===== config.mk =====
export PLATFORM = ihp-sg13g2
export DESIGN_NAME = stream_arb2_mux
export DESIGN_NICKNAME = d
export VERILOG_FILES = /design/src/rtl/stream_arb_pkg.sv /design/src/rtl/rr_grant2.sv /design/src/rtl/stream_arb2_mux.sv
export SDC_FILE = /design/constraint.sdc
export NUM_CORES = 1
export LEC_CHECK = 0
export BUFFER_PORTS_ARGS = -buffer_cell sg13g2_buf_2
export CAP_MARGIN = 20
export CELL_PAD_IN_SITES_DETAIL_PLACEMENT = 1
export CELL_PAD_IN_SITES_GLOBAL_PLACEMENT = 1
export CORE_MARGIN = 35
export CORE_UTILIZATION = 36
export CTS_BUF_LIST = sg13g2_buf_16
export CTS_CLUSTER_SIZE = 7
export DETAILED_ROUTE_END_ITERATION = 8
export HOLD_SLACK_MARGIN = 0.1
export PLACE_DENSITY_LB_ADDON = 0.1
export SLEW_MARGIN = 20
export SYNTH_ARGS = -nofsm -noshare
export SYNTH_HDL_FRONTEND = slang
export SYNTH_SLANG_ARGS = --single-unit

===== constraint.sdc =====
create_clock -name clk_i -period 1.55 [get_ports clk_i]
set_input_delay 0.3875 -clock clk_i [delete_from_list [all_inputs] [get_ports clk_i]]
set_output_delay 0.3875 -clock clk_i [all_outputs]
set_load 0.02 [all_outputs]

===== src/rtl/stream_arb_pkg.sv =====
// Shared types and constants for the two-input packet arbiter.
// Select polarity: 1 picks source A, 0 picks source B.
package stream_arb_pkg;

    typedef enum logic [1:0] {
        IDLE   = 2'd0,
        LOCK_A = 2'd1,
        LOCK_B = 2'd2
    } state_t;

    localparam logic SEL_A = 1'b1;
    localparam logic SEL_B = 1'b0;

endpackage


===== src/rtl/rr_grant2.sv =====
// Two-way round-robin grant with packet lock.
// grant_vld is low only when idle with no source requesting.
module rr_grant2
    import stream_arb_pkg::*;
(
    input  state_t state,
    input  logic   a_valid,
    input  logic   b_valid,
    input  logic   ptr_a,
    input  logic   last_sel,
    output logic   grant,
    output logic   grant_vld
);

    always_comb begin
        grant     = last_sel;
        grant_vld = 1'b0;
        unique case (state)
            LOCK_A: begin
                grant     = SEL_A;
                grant_vld = 1'b1;
            end
            LOCK_B: begin
                grant     = SEL_B;
                grant_vld = 1'b1;
            end
            default: begin
                if (a_valid && b_valid) begin
                    grant     = ptr_a ? SEL_A : SEL_B;
                    grant_vld = 1'b1;
                end else if (a_valid) begin
                    grant     = SEL_A;
                    grant_vld = 1'b1;
                end else if (b_valid) begin
                    grant     = SEL_B;
                    grant_vld = 1'b1;
                end
            end
        endcase
    end

endmodule


===== src/rtl/stream_arb2_mux.sv =====
// Packet-aware 2:1 round-robin stream arbiter with a one-entry
// registered output stage.
module stream_arb2_mux
    import stream_arb_pkg::*;
#(
    parameter int DATA_W  = 8,
    parameter bit A_FIRST = 1'b1
) (
    input  logic              clk_i,
    input  logic              rst_i,
    input  logic              a_valid_i,
    input  logic [DATA_W-1:0] a_data_i,
    input  logic              a_last_i,
    output logic              a_ready_o,
    input  logic              b_valid_i,
    input  logic [DATA_W-1:0] b_data_i,
    input  logic              b_last_i,
    output logic              b_ready_o,
    output logic              sel_o,
    output logic              y_valid_o,
    output logic [DATA_W-1:0] y_data_o,
    output logic              y_last_o,
    output logic              y_src_o,
    input  logic              y_ready_i
);

    state_t state_q, state_d;
    logic   ptr_a_q;
    logic   last_sel_q;
    logic   grant;
    logic   grant_vld;
    logic   can_load;
    logic   acc;
    logic   acc_last;
    logic [DATA_W-1:0] mux_data;

    rr_grant2 u_grant (
        .state     (state_q),
        .a_valid   (a_valid_i),
        .b_valid   (b_valid_i),
        .ptr_a     (ptr_a_q),
        .last_sel  (last_sel_q),
        .grant     (grant),
        .grant_vld (grant_vld)
    );

    assign can_load  = !y_valid_o || y_ready_i;
    assign a_ready_o = can_load && grant_vld && (grant == SEL_A);
    assign b_ready_o = can_load && grant_vld && (grant == SEL_B);
    assign sel_o     = grant;

    assign acc      = (a_valid_i && a_ready_o) || (b_valid_i && b_ready_o);
    assign acc_last = (grant == SEL_A) ? a_last_i : b_last_i;
    assign mux_data = (grant == SEL_A) ? a_data_i : b_data_i;

    always_comb begin
        state_d = state_q;
        unique case (state_q)
            LOCK_A: if (acc && acc_last) state_d = IDLE;
            LOCK_B: if (acc && acc_last) state_d = IDLE;
            default: begin
                if (acc && !acc_last) begin
                    state_d = (grant == SEL_A) ? LOCK_A : LOCK_B;
                end
            end
        endcase
    end

    always_ff @(posedge clk_i or posedge rst_i) begin
        if (rst_i) begin
            state_q    <= IDLE;
            ptr_a_q    <= A_FIRST;
            last_sel_q <= A_FIRST ? SEL_A : SEL_B;
        end else begin
            state_q <= state_d;
            if (grant_vld) last_sel_q <= grant;
            // Pointer flips away from the winner so packets alternate.
            if (acc && acc_last) ptr_a_q <= (grant == SEL_B);
        end
    end

    always_ff @(posedge clk_i or posedge rst_i) begin
        if (rst_i) begin
            y_valid_o <= 1'b0;
            y_data_o  <= '0;
            y_last_o  <= 1'b0;
            y_src_o   <= 1'b0;
        end else if (can_load) begin
            y_valid_o <= acc;
            if (acc) begin
                y_data_o <= mux_data;
                y_last_o <= acc_last;
                y_src_o  <= grant;
            end
        end
    end

endmodule


==> results of run 1 <==
[timing repair]
item | CTS | global route
endpoints found under the setup margin | 0 | 1
setup buffers | 0 | 2
hold endpoints to repair | 0 | 0
hold buffers | 0 | 0
[final cells by class]
cell class | count | area, sq um | share of cell area [%]
clock buffer | 5 | 226.8 | 10.58
timing repair buffer | 46 | 408.2 | 19.05
inverter | 25 | 136.1 | 6.351
multi-input combinational | 61 | 631.4 | 29.47
clock inverter | 1 | 5.443 | 0.2540
sequential | 15 | 734.8 | 34.29
[metrics by stage]
step | utilization (%) | power (mW) | worst slack [ns] | setup TNS, ns | instances
after floorplan | - | 1.229 | 0.03649 | 0 | 103
after global placement | 48.74 | 1.498 | 0.09100 | 0 | 145
after detailed placement | 48.74 | 1.514 | 0.03122 | 0 | 145
after CTS | 54.71 | 2.138 | 0.02961 | 0 | 151
after global routing | 55.08 | 2.238 | -0.02389 | -0.02389 | 153
final | 55.08 | 2.119 | 0.03338 | 0 | 153
[synthesized netlist by cell type (all sizes together)]
cell type,n,area (sq um)
a221oi,11,159.7
nand3,3,27.22
a22oi,1,10.85
nand2b,3,27.22
buf,2,14.52
nand2,7,50.80
and2,1,9.072
or2,2,19.96
and3,1,12.70
a21oi,2,18.14
nor3,2,18.14
or3,2,29.03
nand4,1,10.89
nor2,13,101.6
or4,1,16.33
inv,25,136.1
nor4,1,21.77
o21ai,7,63.50
dfrbpq,15,734.8
nor2b,3,30.84
[worst paths after layout]
check	startpoint	end	slack [ns]
max in group asynchronous	rst_i	y_data_o[6]	0.70
max	a_valid_i	a_ready_o	0.03
max reg2reg	state_q[0]	y_data_o[1]	0.20
min in group asynchronous	rst_i	y_data_o[5]	0.64
min	y_data_o[2]	y_data_o[2]	0.30
min reg2reg	y_data_o[2]	y_data_o[2]	0.30
[critical path, delay by kind of cell]
family,cells,cell delay [ns]
AND/OR/NAND/NOR,3,0.32
buffers and inverters,3,0.23
AO/OA/AOI/OAI,1,0.19
[power by group through the flow]
stage               combinational (mW)  sequential [mW]  clock (mW)
floorplan                        0.323            0.905           0
global placement                 0.658            0.839           0
detailed placement               0.670            0.844           0
CTS                              0.674            0.842       0.623
global route                     0.743            0.854       0.640
finish                           0.665            0.840       0.614
[state kept, by name, summed over array words and instances (netlist names)]
register / cells
last_sel_q: 1
ptr_a_q: 1
state_q: 2
y_data_o: 8
y_last_o: 1
y_src_o: 1
y_valid_o: 1
[metal layers]
layer	share of wire, %	global-route usage, %	wire [microns]	up-vias
Metal1	-	-	-	461
Metal2	54	8.461	2399	403
Metal3	46	5.191	2049	6
Metal4	0.38	0	17	0
Metal5	0	0	0	-
[logic make-up (layout without fill, tap and decap cells)]
family	Yosys count	in the layout	share of synthesized area, %
buf+inv	27	77	9.952
simple gates	40	40	24.82
compound gates	21	21	16.66
flops	15	15	48.56
==> metrics.log, run 1 <==
[metrics] outcome: finished, final reports clean
[metrics] die span in x: 134.8 microns
[metrics] cell area after layout: 0.002143 sq mm
[metrics] CTS Root Cell: sg13g2_buf_16
[metrics] most frequent standard cell in the layout excluding fill and tap cells: sg13g2_buf_2
[metrics] highest ir drop seen on vdd: 5.287 mV
[metrics] First-pass DRT Iterations: 4
[metrics] commonest non-fill, non-tap cells in the layout: sg13g2_buf_2, sg13g2_inv_1, sg13g2_dfrbpq_1
[metrics] Required @ worst endpoint: 1.16 ns
[metrics] final-stage net count: 177
[metrics] vias after detailed routing: 870
[metrics] areal power density over the cells: 988.9 mW/mm^2
[metrics] Sw Pwr: 0.6044 mW
[metrics] Min-Delay Path Class: register to register
[metrics] critical path's slowest cell: sg13g2_a221oi_1
[metrics] total leakage power: 110.1 nW
[metrics] overall routing resource usage: 3.326%
[metrics] final hold violation count: 0
[metrics] number of antenna violations at the first check in global routing: 0
[metrics] fmax: 0.6594 GHz
[metrics] fin. max-slew vios: 0
[metrics] sequential share of power: 39.6%
[metrics] clock latency on the worst-skew pair: 0.13 ns
[metrics] largest net degree at the start of global routing: 9
[metrics] Yosys warning total: 1
[metrics] tapcells inserted: 0
[metrics] Worst R2R Path Depth: 8
[metrics] slowest stage delay, CP: 0.19 ns
[metrics] power share of the combinational group: 31.4%
[metrics] Initial Util: 38.90%
[metrics] minimum hold slack: 0.2971 ns
[metrics] Top Ports: 37
[metrics] routed via count divided by cell count: 5.686
[metrics] diodes inserted: 0
[metrics] hpwl dp: 3.723 mm
[metrics] WS Path Type: input port to output pin
[metrics] routability cong.: 0.5230
[metrics] crit end category: output pin
[metrics] synthesized netlist cell count: 103
[metrics] Max clock buf depth: 2
[metrics] number of DRC markers in iteration 0: 20
[metrics] post-synth net total: 126
[metrics] # resized after CTS: 0
[metrics] Synth Area per Inst: 14.69 sq um
[metrics] clk_skew: 0.0009573 ns
[metrics] cell area after synthesis: 0.001513 sq mm
[metrics] maximum fanout along the worst path: 5
[metrics] clock period minus worst slack: 1.517 ns
[metrics] relative slew slack: 91.58%
[metrics] Avg WL per Cell: 29.19 microns
[metrics] number of antenna-violating nets in the routed design: 0
[metrics] count of state elements after synthesis: 15
[metrics] # Max-Cap Violations: 0
[metrics] IO buf count: 36
[metrics] final wirelength: 4.466 mm
[metrics] Placed Instance Area: 0.001896 sq mm
[metrics] Top cell by count, worst path: sg13g2_buf_2
[metrics] Min-Delay Path Depth: 2
[metrics] ratio of cells with drive above 1 in the final layout: 33.99%
[metrics] pins over their fanout limit: 0
[metrics] sequential cell area fraction in the yosys report: 48.56%
[metrics] TritonCTS clock tree: done
[metrics] DIE AREA: 0.01818 sq mm
[metrics] clock buffer count from CTS: 5
[metrics] clock sink count: 15
[metrics] total gr overflow: 0
[metrics] wire length of the first global-routing pass: 6.264 mm
[metrics] y dimension of the die: 134.8 microns
[metrics] Site Rows: 16
[metrics] crit-path cells: buf_2, nand2b_1, a221oi_1, or2_2, inv_1, nor2_2, buf_2
[metrics] period utilisation layout: 97.85%
[metrics] maximum level of the CTS H-tree: 2
[metrics] Reg clk slew, reported paths: 0.02 ns
[metrics] Yosys cell types: 23
[metrics] area inside the core boundary: 0.003890 sq mm
[metrics] area added between synthesis and finish: 41.61%
[metrics] Finish-stage setup viols: 0
[metrics] Worst Path Arrival: 1.13 ns
[metrics] Fill cells: 274
[metrics] switching portion of total power: 28.52%
[metrics] Cell Int Power: 1.514 mW
[metrics] via count of the first global-routing pass: 864
[metrics] share of power burned in the clock network: 29.0%
[metrics] DRC errors left: 0
[metrics] slew of the pin with the lowest slew margin: 0.2110 ns
[metrics] category of the worst setup path launch point: input port
(Power assumes the default switching activity.)
==> run 2: changes to the inputs <==
- GPL_TIMING_DRIVEN: not set -> 0
==> run 2 against run 1 <==
  * Power rose by 6.4%
  * First-iteration DRC count rose by 55%
  * Core utilization rose by 6.0 points
  * Sequential share of layout area fell by 3.4 points
  * Fmax fell by 0.98%
  * Non-clock buffer count rose by 14
  * Via count rose by 5.3%
  * Global-route usage rose by 0.31 points
  * Clock power barely moved
  * Clock skew barely moved
  * Critical path type unchanged
==> metrics.log, run 2 (synthesized netlist as in run 1, its figures left out) <==
[metrics] ratio of cells with drive above 1 in the final layout: 35.33%
[metrics] routability cong.: 0.5246
[metrics] DRC errors left: 0
[metrics] Reg clk slew, reported paths: 0.02 ns
[metrics] minimum hold slack: 0.2975 ns
[metrics] highest ir drop seen on vdd: 6.360 mV
[metrics] total leakage power: 95.14 nW
[metrics] Buf/Inv on CP: 4
[metrics] slew of the pin with the lowest slew margin: 0.2251 ns
[metrics] number of DRC markers in iteration 0: 31
[metrics] flip-flop count of the largest register, all copies and words added: 8
[metrics] top flop regs: y_data_o (8), state_q (2)
[metrics] slowest stage delay, CP: 0.20 ns
[metrics] via count of the first global-routing pass: 984
[metrics] top routing layer in use: Metal4
[metrics] Worst path top cell family by delay: buffers and inverters
[metrics] WS Path Type: input port to output pin
[metrics] pins over their fanout limit: 0
[metrics] die span in x: 134.8 microns
[metrics] post-layout instance count excluding filler cells: 167
[metrics] crit-path cells: buf_16, buf_16, nand2b_1, a221oi_1, or2_2, buf_2, nor2_2, buf_8
[metrics] Worst Path Arrival: 1.14 ns
[metrics] tapcells inserted: 0
[metrics] fin. max-slew vios: 0
[metrics] R2R setup slack: 0.19 ns
[metrics] final hold violation count: 0
[metrics] Metal4 layer wire length in the routed design: 6 microns
[metrics] Site Rows: 16
[metrics] Finish-stage setup viols: 0
[metrics] top register by number of flip-flops: y_data_o
[metrics] clk_skew: 0.0009862 ns
[metrics] final-stage net count: 191
[metrics] number of antenna-violating nets in the routed design: 0
[metrics] final sum of negative setup slack: 0 ns
[metrics] Worst setup startpoint: a_valid_i
[metrics] Top cell by count, worst path: sg13g2_buf_16
[metrics] area inside the core boundary: 0.003890 sq mm
[metrics] critical path's slowest cell: sg13g2_a221oi_1
[metrics] routed length on Metal2: 2.700 mm
[metrics] beginning of the worst hold path: y_data_o[3]
[metrics] Required @ worst endpoint: 1.16 ns
[metrics] clock latency on the worst-skew pair: 0.13 ns
[metrics] final wirelength: 4.919 mm
[metrics] Top Ports: 37
[metrics] largest net degree at the start of global routing: 9
[metrics] fmax: 0.6529 GHz
[metrics] routed via count divided by cell count: 5.485
[metrics] y dimension of the die: 134.8 microns
[metrics] number of cells in the design after placement: 145
[metrics] clock period minus worst slack: 1.532 ns
[metrics] category of the worst setup path launch point: input port
[metrics] most frequent standard cell in the layout excluding fill and tap cells: sg13g2_buf_2
[metrics] DIE AREA: 0.01818 sq mm
[metrics] Max clock buf depth: 2
[metrics] First-pass DRT Iterations: 4
[metrics] diodes inserted: 0
[metrics] areal power density over the cells: 949.0 mW/mm^2
[metrics] Min-Delay Path Class: register to register
[metrics] hpwl dp: 3.669 mm
[metrics] number of antenna violations at the first check in global routing: 0
[metrics] vias after detailed routing: 916
[metrics] maximum level of the CTS H-tree: 2
[metrics] utilization of the core after routing: 61.05%
[metrics] TritonCTS clock tree: done
[metrics] Initial Util: 38.90%
[metrics] Design Power: 2.254 mW
[metrics] outcome: finished, final reports clean
[metrics] Avg WL per Cell: 29.46 microns
[metrics] maximum fanout along the worst path: 5
[metrics] commonest non-fill, non-tap cells in the layout: sg13g2_buf_2, sg13g2_inv_1, sg13g2_buf_1
[metrics] wire length of the first global-routing pass: 7.048 mm
[metrics] FF-to-FF Start: state_q[0]
[metrics] CTS Root Cell: sg13g2_buf_16
[metrics] period utilisation layout: 98.81%
[metrics] Metal3 layer wire length in the routed design: 2.212 mm
[metrics] area added between synthesis and finish: 56.95%
[metrics] crit end category: output pin
[metrics] IO buf count: 36
[metrics] # Max-Cap Violations: 0
[metrics] unrepaired setup endpoints after global routing: yes
[metrics] overall routing resource usage: 3.636%
[metrics] total gr overflow: 0
[metrics] clock sink count: 15
[metrics] relative slew slack: 91.02%
[metrics] clock buffer count from CTS: 5
-- run 2: cell types whose count changed in the layout (fill, tap and decap cells not counted), sizes merged --
cell,previous run,this run
buf,51,65
-- run 2: final cells by class --
class,instances,area [sq um]
buffer,1,7.258
clock inverter,1,5.443
sequential,15,734.8
multi-input combinational,61,635.0
inverter,25,137.9
fill,280,1515
timing repair buffer,59,627.8
clock buffer,5,226.8
-- run 2: report_power, final --
group          switching (mW)  internal, mW  total [mW]
sequential             0.0737         0.770       0.844
clock                   0.145         0.470       0.615
combinational           0.435         0.360       0.795
total                   0.654          1.60        2.25
-- run 2: worst paths after layout --
check | endpoint | cells past startpoint
max | b_ready_o | 8
max in group asynchronous | ptr_a_q | 3
min in group asynchronous | y_data_o[6] | 3
max reg2reg | y_data_o[2] | 7
min | y_data_o[3] | 2
min reg2reg | y_data_o[3] | 2
-- run 2: timing repair --
action	4_1_cts	5_1_grt
endpoints found under the setup margin	12	13
gates resized for setup	6	12
setup buffers	14	6
pin swaps	2	9
hold buffers	0	0
-- run 2: stage by stage --
step                cell area, sq um  setup slack, ns
floorplan                       1519          0.03649
global placement                1845          -0.2650
detailed placement              1889          -0.4272
CTS                             2248         0.007254
global route                    2375         -0.03706
finish                          2375          0.01842
-- run 2: per-layer routing --
layer	up-vias	global-route usage, %
Metal1	486	-
Metal3	4	6.080
Metal2	426	8.736
Metal4	0	0
Metal5	-	0
-- run 2: worst reg2reg max path, stage delays in order, from the launching register on --
cell and delay, ns:
sg13g2_dfrbpq_1 0.27, sg13g2_nor2b_2 0.22, sg13g2_nor2_2 0.07, sg13g2_nor4_2 0.16, sg13g2_buf_4 0.18, sg13g2_nor2_2 0.05, sg13g2_buf_2 0.13, sg13g2_a221oi_1 0.14
==> run 3: changes to the inputs <==
- CORE_UTILIZATION: 36 -> 37
- CTS_CLUSTER_SIZE: 7 -> not set
- REMOVE_ABC_BUFFERS: not set -> 1
- SYNTH_HIERARCHICAL: not set -> 1
==> run 3 against run 2 <==
  * Sequential cell count stayed put
  * Core utilization fell by 3.1 points
  * Fmax rose by 2.4%
  * Final area is 6.6% lower
  * Combinational power grew 22%
  * Count of clock-buffer cells in the layout is the same
  * Hold slack worse by 0.017 ns
  * Largest power group is now combinational cells
==> metrics.log, run 3 <==
[metrics] outcome: finished, final reports clean
[metrics] Hold-fix buffers, CTS: 0
[metrics] count of state elements after synthesis: 15
[metrics] clock period minus worst slack: 1.496 ns
[metrics] via count of the first global-routing pass: 862
[metrics] number of cells in the design after placement: 138
[metrics] fmax: 0.6686 GHz
[metrics] Initial Util: 39.20%
[metrics] Site Rows: 16
[metrics] footprint of the flip-flops and latches: 734.8 sq um
[metrics] synthesized netlist cell count: 98
[metrics] maximum fanout along the worst path: 8
[metrics] top cells by count, synth: sg13g2_dfrbpq_1, sg13g2_a21oi_1, sg13g2_o21ai_1
[metrics] FF-to-FF Start: last_sel_q
[metrics] area of the multi-input gates: 676.8 sq um
[metrics] diodes inserted: 0
[metrics] flip-flop count of the largest register, all copies and words added: 8
[metrics] most frequent standard cell in the layout excluding fill and tap cells: sg13g2_buf_2
[metrics] fin. max-slew vios: 0
[metrics] First-pass DRT Iterations: 2
[metrics] WS Path Type: input port to output pin
[metrics] TritonCTS clock tree: done
[metrics] post-layout instance count excluding filler cells: 148
[metrics] crit-path cells: buf_4, nor2b_2, o21ai_1, a21oi_2, buf_8, buf_8, inv_8, buf_16, nor2_2, buf_8
[metrics] synth top area cells: sg13g2_dfrbpq_1, sg13g2_a21oi_1, sg13g2_o21ai_1
[metrics] pre-CTS setup slack: -0.5078 ns
[metrics] y dimension of the die: 133.7 microns
[metrics] Yosys warning total: 4
[metrics] top register by number of flip-flops: y_data_o
[metrics] pins over their fanout limit: 0
[metrics] top flop regs: y_data_o (8), state_q (2)
[metrics] largest area contributor in the synthesized netlist: sg13g2_dfrbpq_1
[metrics] Fill cells: 262
[metrics] commonest non-fill, non-tap cells in the layout: sg13g2_buf_2, sg13g2_dfrbpq_1, sg13g2_a21oi_1
[metrics] clk_skew: 0.002450 ns
[metrics] maximum level of the CTS H-tree: 2
[metrics] Finish-stage setup viols: 0
[metrics] Yosys cell types: 23
[metrics] Worst Path Arrival: 1.11 ns
[metrics] areal power density over the cells: 1096 mW/mm^2
[metrics] Avg WL per Cell: 29.20 microns
[metrics] # Max-Cap Violations: 0
[metrics] crit end category: output pin
[metrics] leading register cell type out of synthesis: sg13g2_dfrbpq_1
[metrics] Synth Area per Inst: 15.33 sq um
[metrics] unrepaired setup endpoints after global routing: no
[metrics] DIE AREA: 0.01788 sq mm
[metrics] Placed Instance Area: 0.001833 sq mm
[metrics] critical path's slowest cell: sg13g2_a21oi_2
[metrics] wire length of the first global-routing pass: 6.127 mm
[metrics] post-route setup slack: 0.05426 ns
[metrics] total leakage power: 103.9 nW
[metrics] relative slew slack: 89.98%
[metrics] clock buffer count from CTS: 5
[metrics] slowest stage delay, CP: 0.10 ns
[metrics] Min-Delay Path Class: register to register
[metrics] number of antenna-violating nets in the routed design: 0
[metrics] Min-Delay Path Depth: 2
[metrics] tapcells inserted: 0
[metrics] final wirelength: 4.322 mm
[metrics] number of antenna violations at the first check in global routing: 0
[metrics] cell with the most instances after synthesis: sg13g2_dfrbpq_1
[metrics] slew of the pin with the lowest slew margin: 0.2512 ns
[metrics] total gr overflow: 0
[metrics] largest net degree at the start of global routing: 9
[metrics] hpwl dp: 3.547 mm
[metrics] highest ir drop seen on vdd: 8.825 mV
[metrics] Max clock buf depth: 2
[metrics] hold worst-path end: y_data_o[4]
[metrics] R2R setup slack: 0.24 ns
[metrics] clock latency on the worst-skew pair: 0.13 ns
[metrics] clock sink count: 15
[metrics] cell area after layout: 0.002219 sq mm
[metrics] DRC errors left: 0
[metrics] Worst R2R Path Depth: 10
[metrics] Top Ports: 37
[metrics] Required @ worst endpoint: 1.16 ns
[metrics] beginning of the worst hold path: y_data_o[4]
[metrics] number of DRC markers in iteration 0: 17
[metrics] final hold violation count: 0
[metrics] area added between synthesis and finish: 47.71%
[metrics] routed via count divided by cell count: 5.412
[metrics] Reg clk slew, reported paths: 0.02 ns
[metrics] routability cong.: 0.5207
[metrics] reg-to-reg critical path endpoint: y_data_o[5]
[metrics] Top cell by count, worst path: sg13g2_buf_8
[metrics] CTS Root Cell: sg13g2_buf_16
[metrics] die span in x: 133.7 microns
[metrics] ratio of cells with drive above 1 in the final layout: 36.49%
[metrics] category of the worst setup path launch point: input port
[metrics] cell area after synthesis: 0.001502 sq mm
[metrics] final-stage net count: 172
[metrics] IO buf count: 36
[metrics] fraction of post-synthesis cell area in the top cell type by area: 48.91%
[metrics] area inside the core boundary: 0.003832 sq mm
[metrics] vias after detailed routing: 801
[metrics] sequential cell area fraction in the yosys report: 48.91%
[metrics] overall routing resource usage: 3.200%
[metrics] period utilisation layout: 96.50%
==> run 3: cell count changes in the layout (fill, tap and decap cells not counted), sizes merged, moves of 3 or more <==
| cell | delta |
|---|---|
| inv | -18 |
| a21oi | +12 |
| buf | -11 |
| a221oi | -10 |
| nor2 | -8 |
| and2 | +7 |
| o21ai | +5 |
| nand2 | +3 |
| nand2b | +3 |
==> run 3: critical path: cells and delay by family <==
kind	cells	cell delay, ns
buffers and inverters	6	0.43
AO/OA/AOI/OAI	2	0.18
AND/OR/NAND/NOR	2	0.10
==> run 3: cell families (layout without fill, tap and decap cells) <==
group	count (synthesis)	in the layout	share of synthesized area, %
mux	2	2	2.536
buf+inv	12	62	6.643
flops	15	15	48.91
simple gates	41	41	24.40
compound gates	28	28	17.51
==> run 3: routing by layer <==
metal	routed length [microns]	global-route usage, %	share of wire (%)	vias to the layer above
Metal1	-	-	-	447
Metal4	5	0	0.12	0
Metal2	2460	8.044	57	350
Metal5	0	0	0	-
Metal3	1856	5.068	43	4
==> run 3: worst max-delay path by stage <==
stage | startpoint | endpoint | slack [ns] | cells past startpoint
after global routing | state_q[1] | b_ready_o | 0.008 | 6
final | b_valid_i | a_ready_o | 0.05 | 10
after floorplan | b_valid_i | y_data_o[0] | -0.28 | 6
after detailed placement | b_valid_i | a_ready_o | -0.51 | 10
after global placement | b_valid_i | y_data_o[6] | -0.68 | 7
after CTS | b_valid_i | a_ready_o | -0.004 | 10
==> run 3: repair_timing <==
item                       4_1_cts  5_1_grt
pin swaps                        1        3
hold endpoints to repair         0        0
setup buffers                    2        2
setup endpoints to repair       12        7
resized for setup               13        9
==> run 3: area by class of cell <==
cell class / instances / share of cell area, %
clock inverter: 1 / 0.2453
timing repair buffer: 49 / 23.63
clock buffer: 5 / 10.22
sequential: 15 / 33.12
inverter: 7 / 2.289
multi-input combinational: 71 / 30.50
==> run 3: per-stage QoR <==
stage / utilization, % / power [mW] / TNS (ns) / hold WS, ns
2_1_floorplan: - / 1.303 / -2.914 / 0.2612
6_report: 57.91 / 2.433 / 0 / 0.2804
5_1_grt: 57.91 / 2.557 / 0 / 0.2940
3_3_place_gp: 46.12 / 1.561 / -8.206 / 0.2703
4_1_cts: 55.87 / 2.360 / -0.004330 / 0.2815
3_5_place_dp: 47.82 / 1.621 / -3.918 / 0.2759
==> run 3: power by group <==
part	internal, mW	total [mW]	switching (mW)
Combinational	0.472	0.969	0.497
Clock	0.470	0.616	0.146
Sequential	0.781	0.848	0.0668
Total	1.72	2.43	0.709
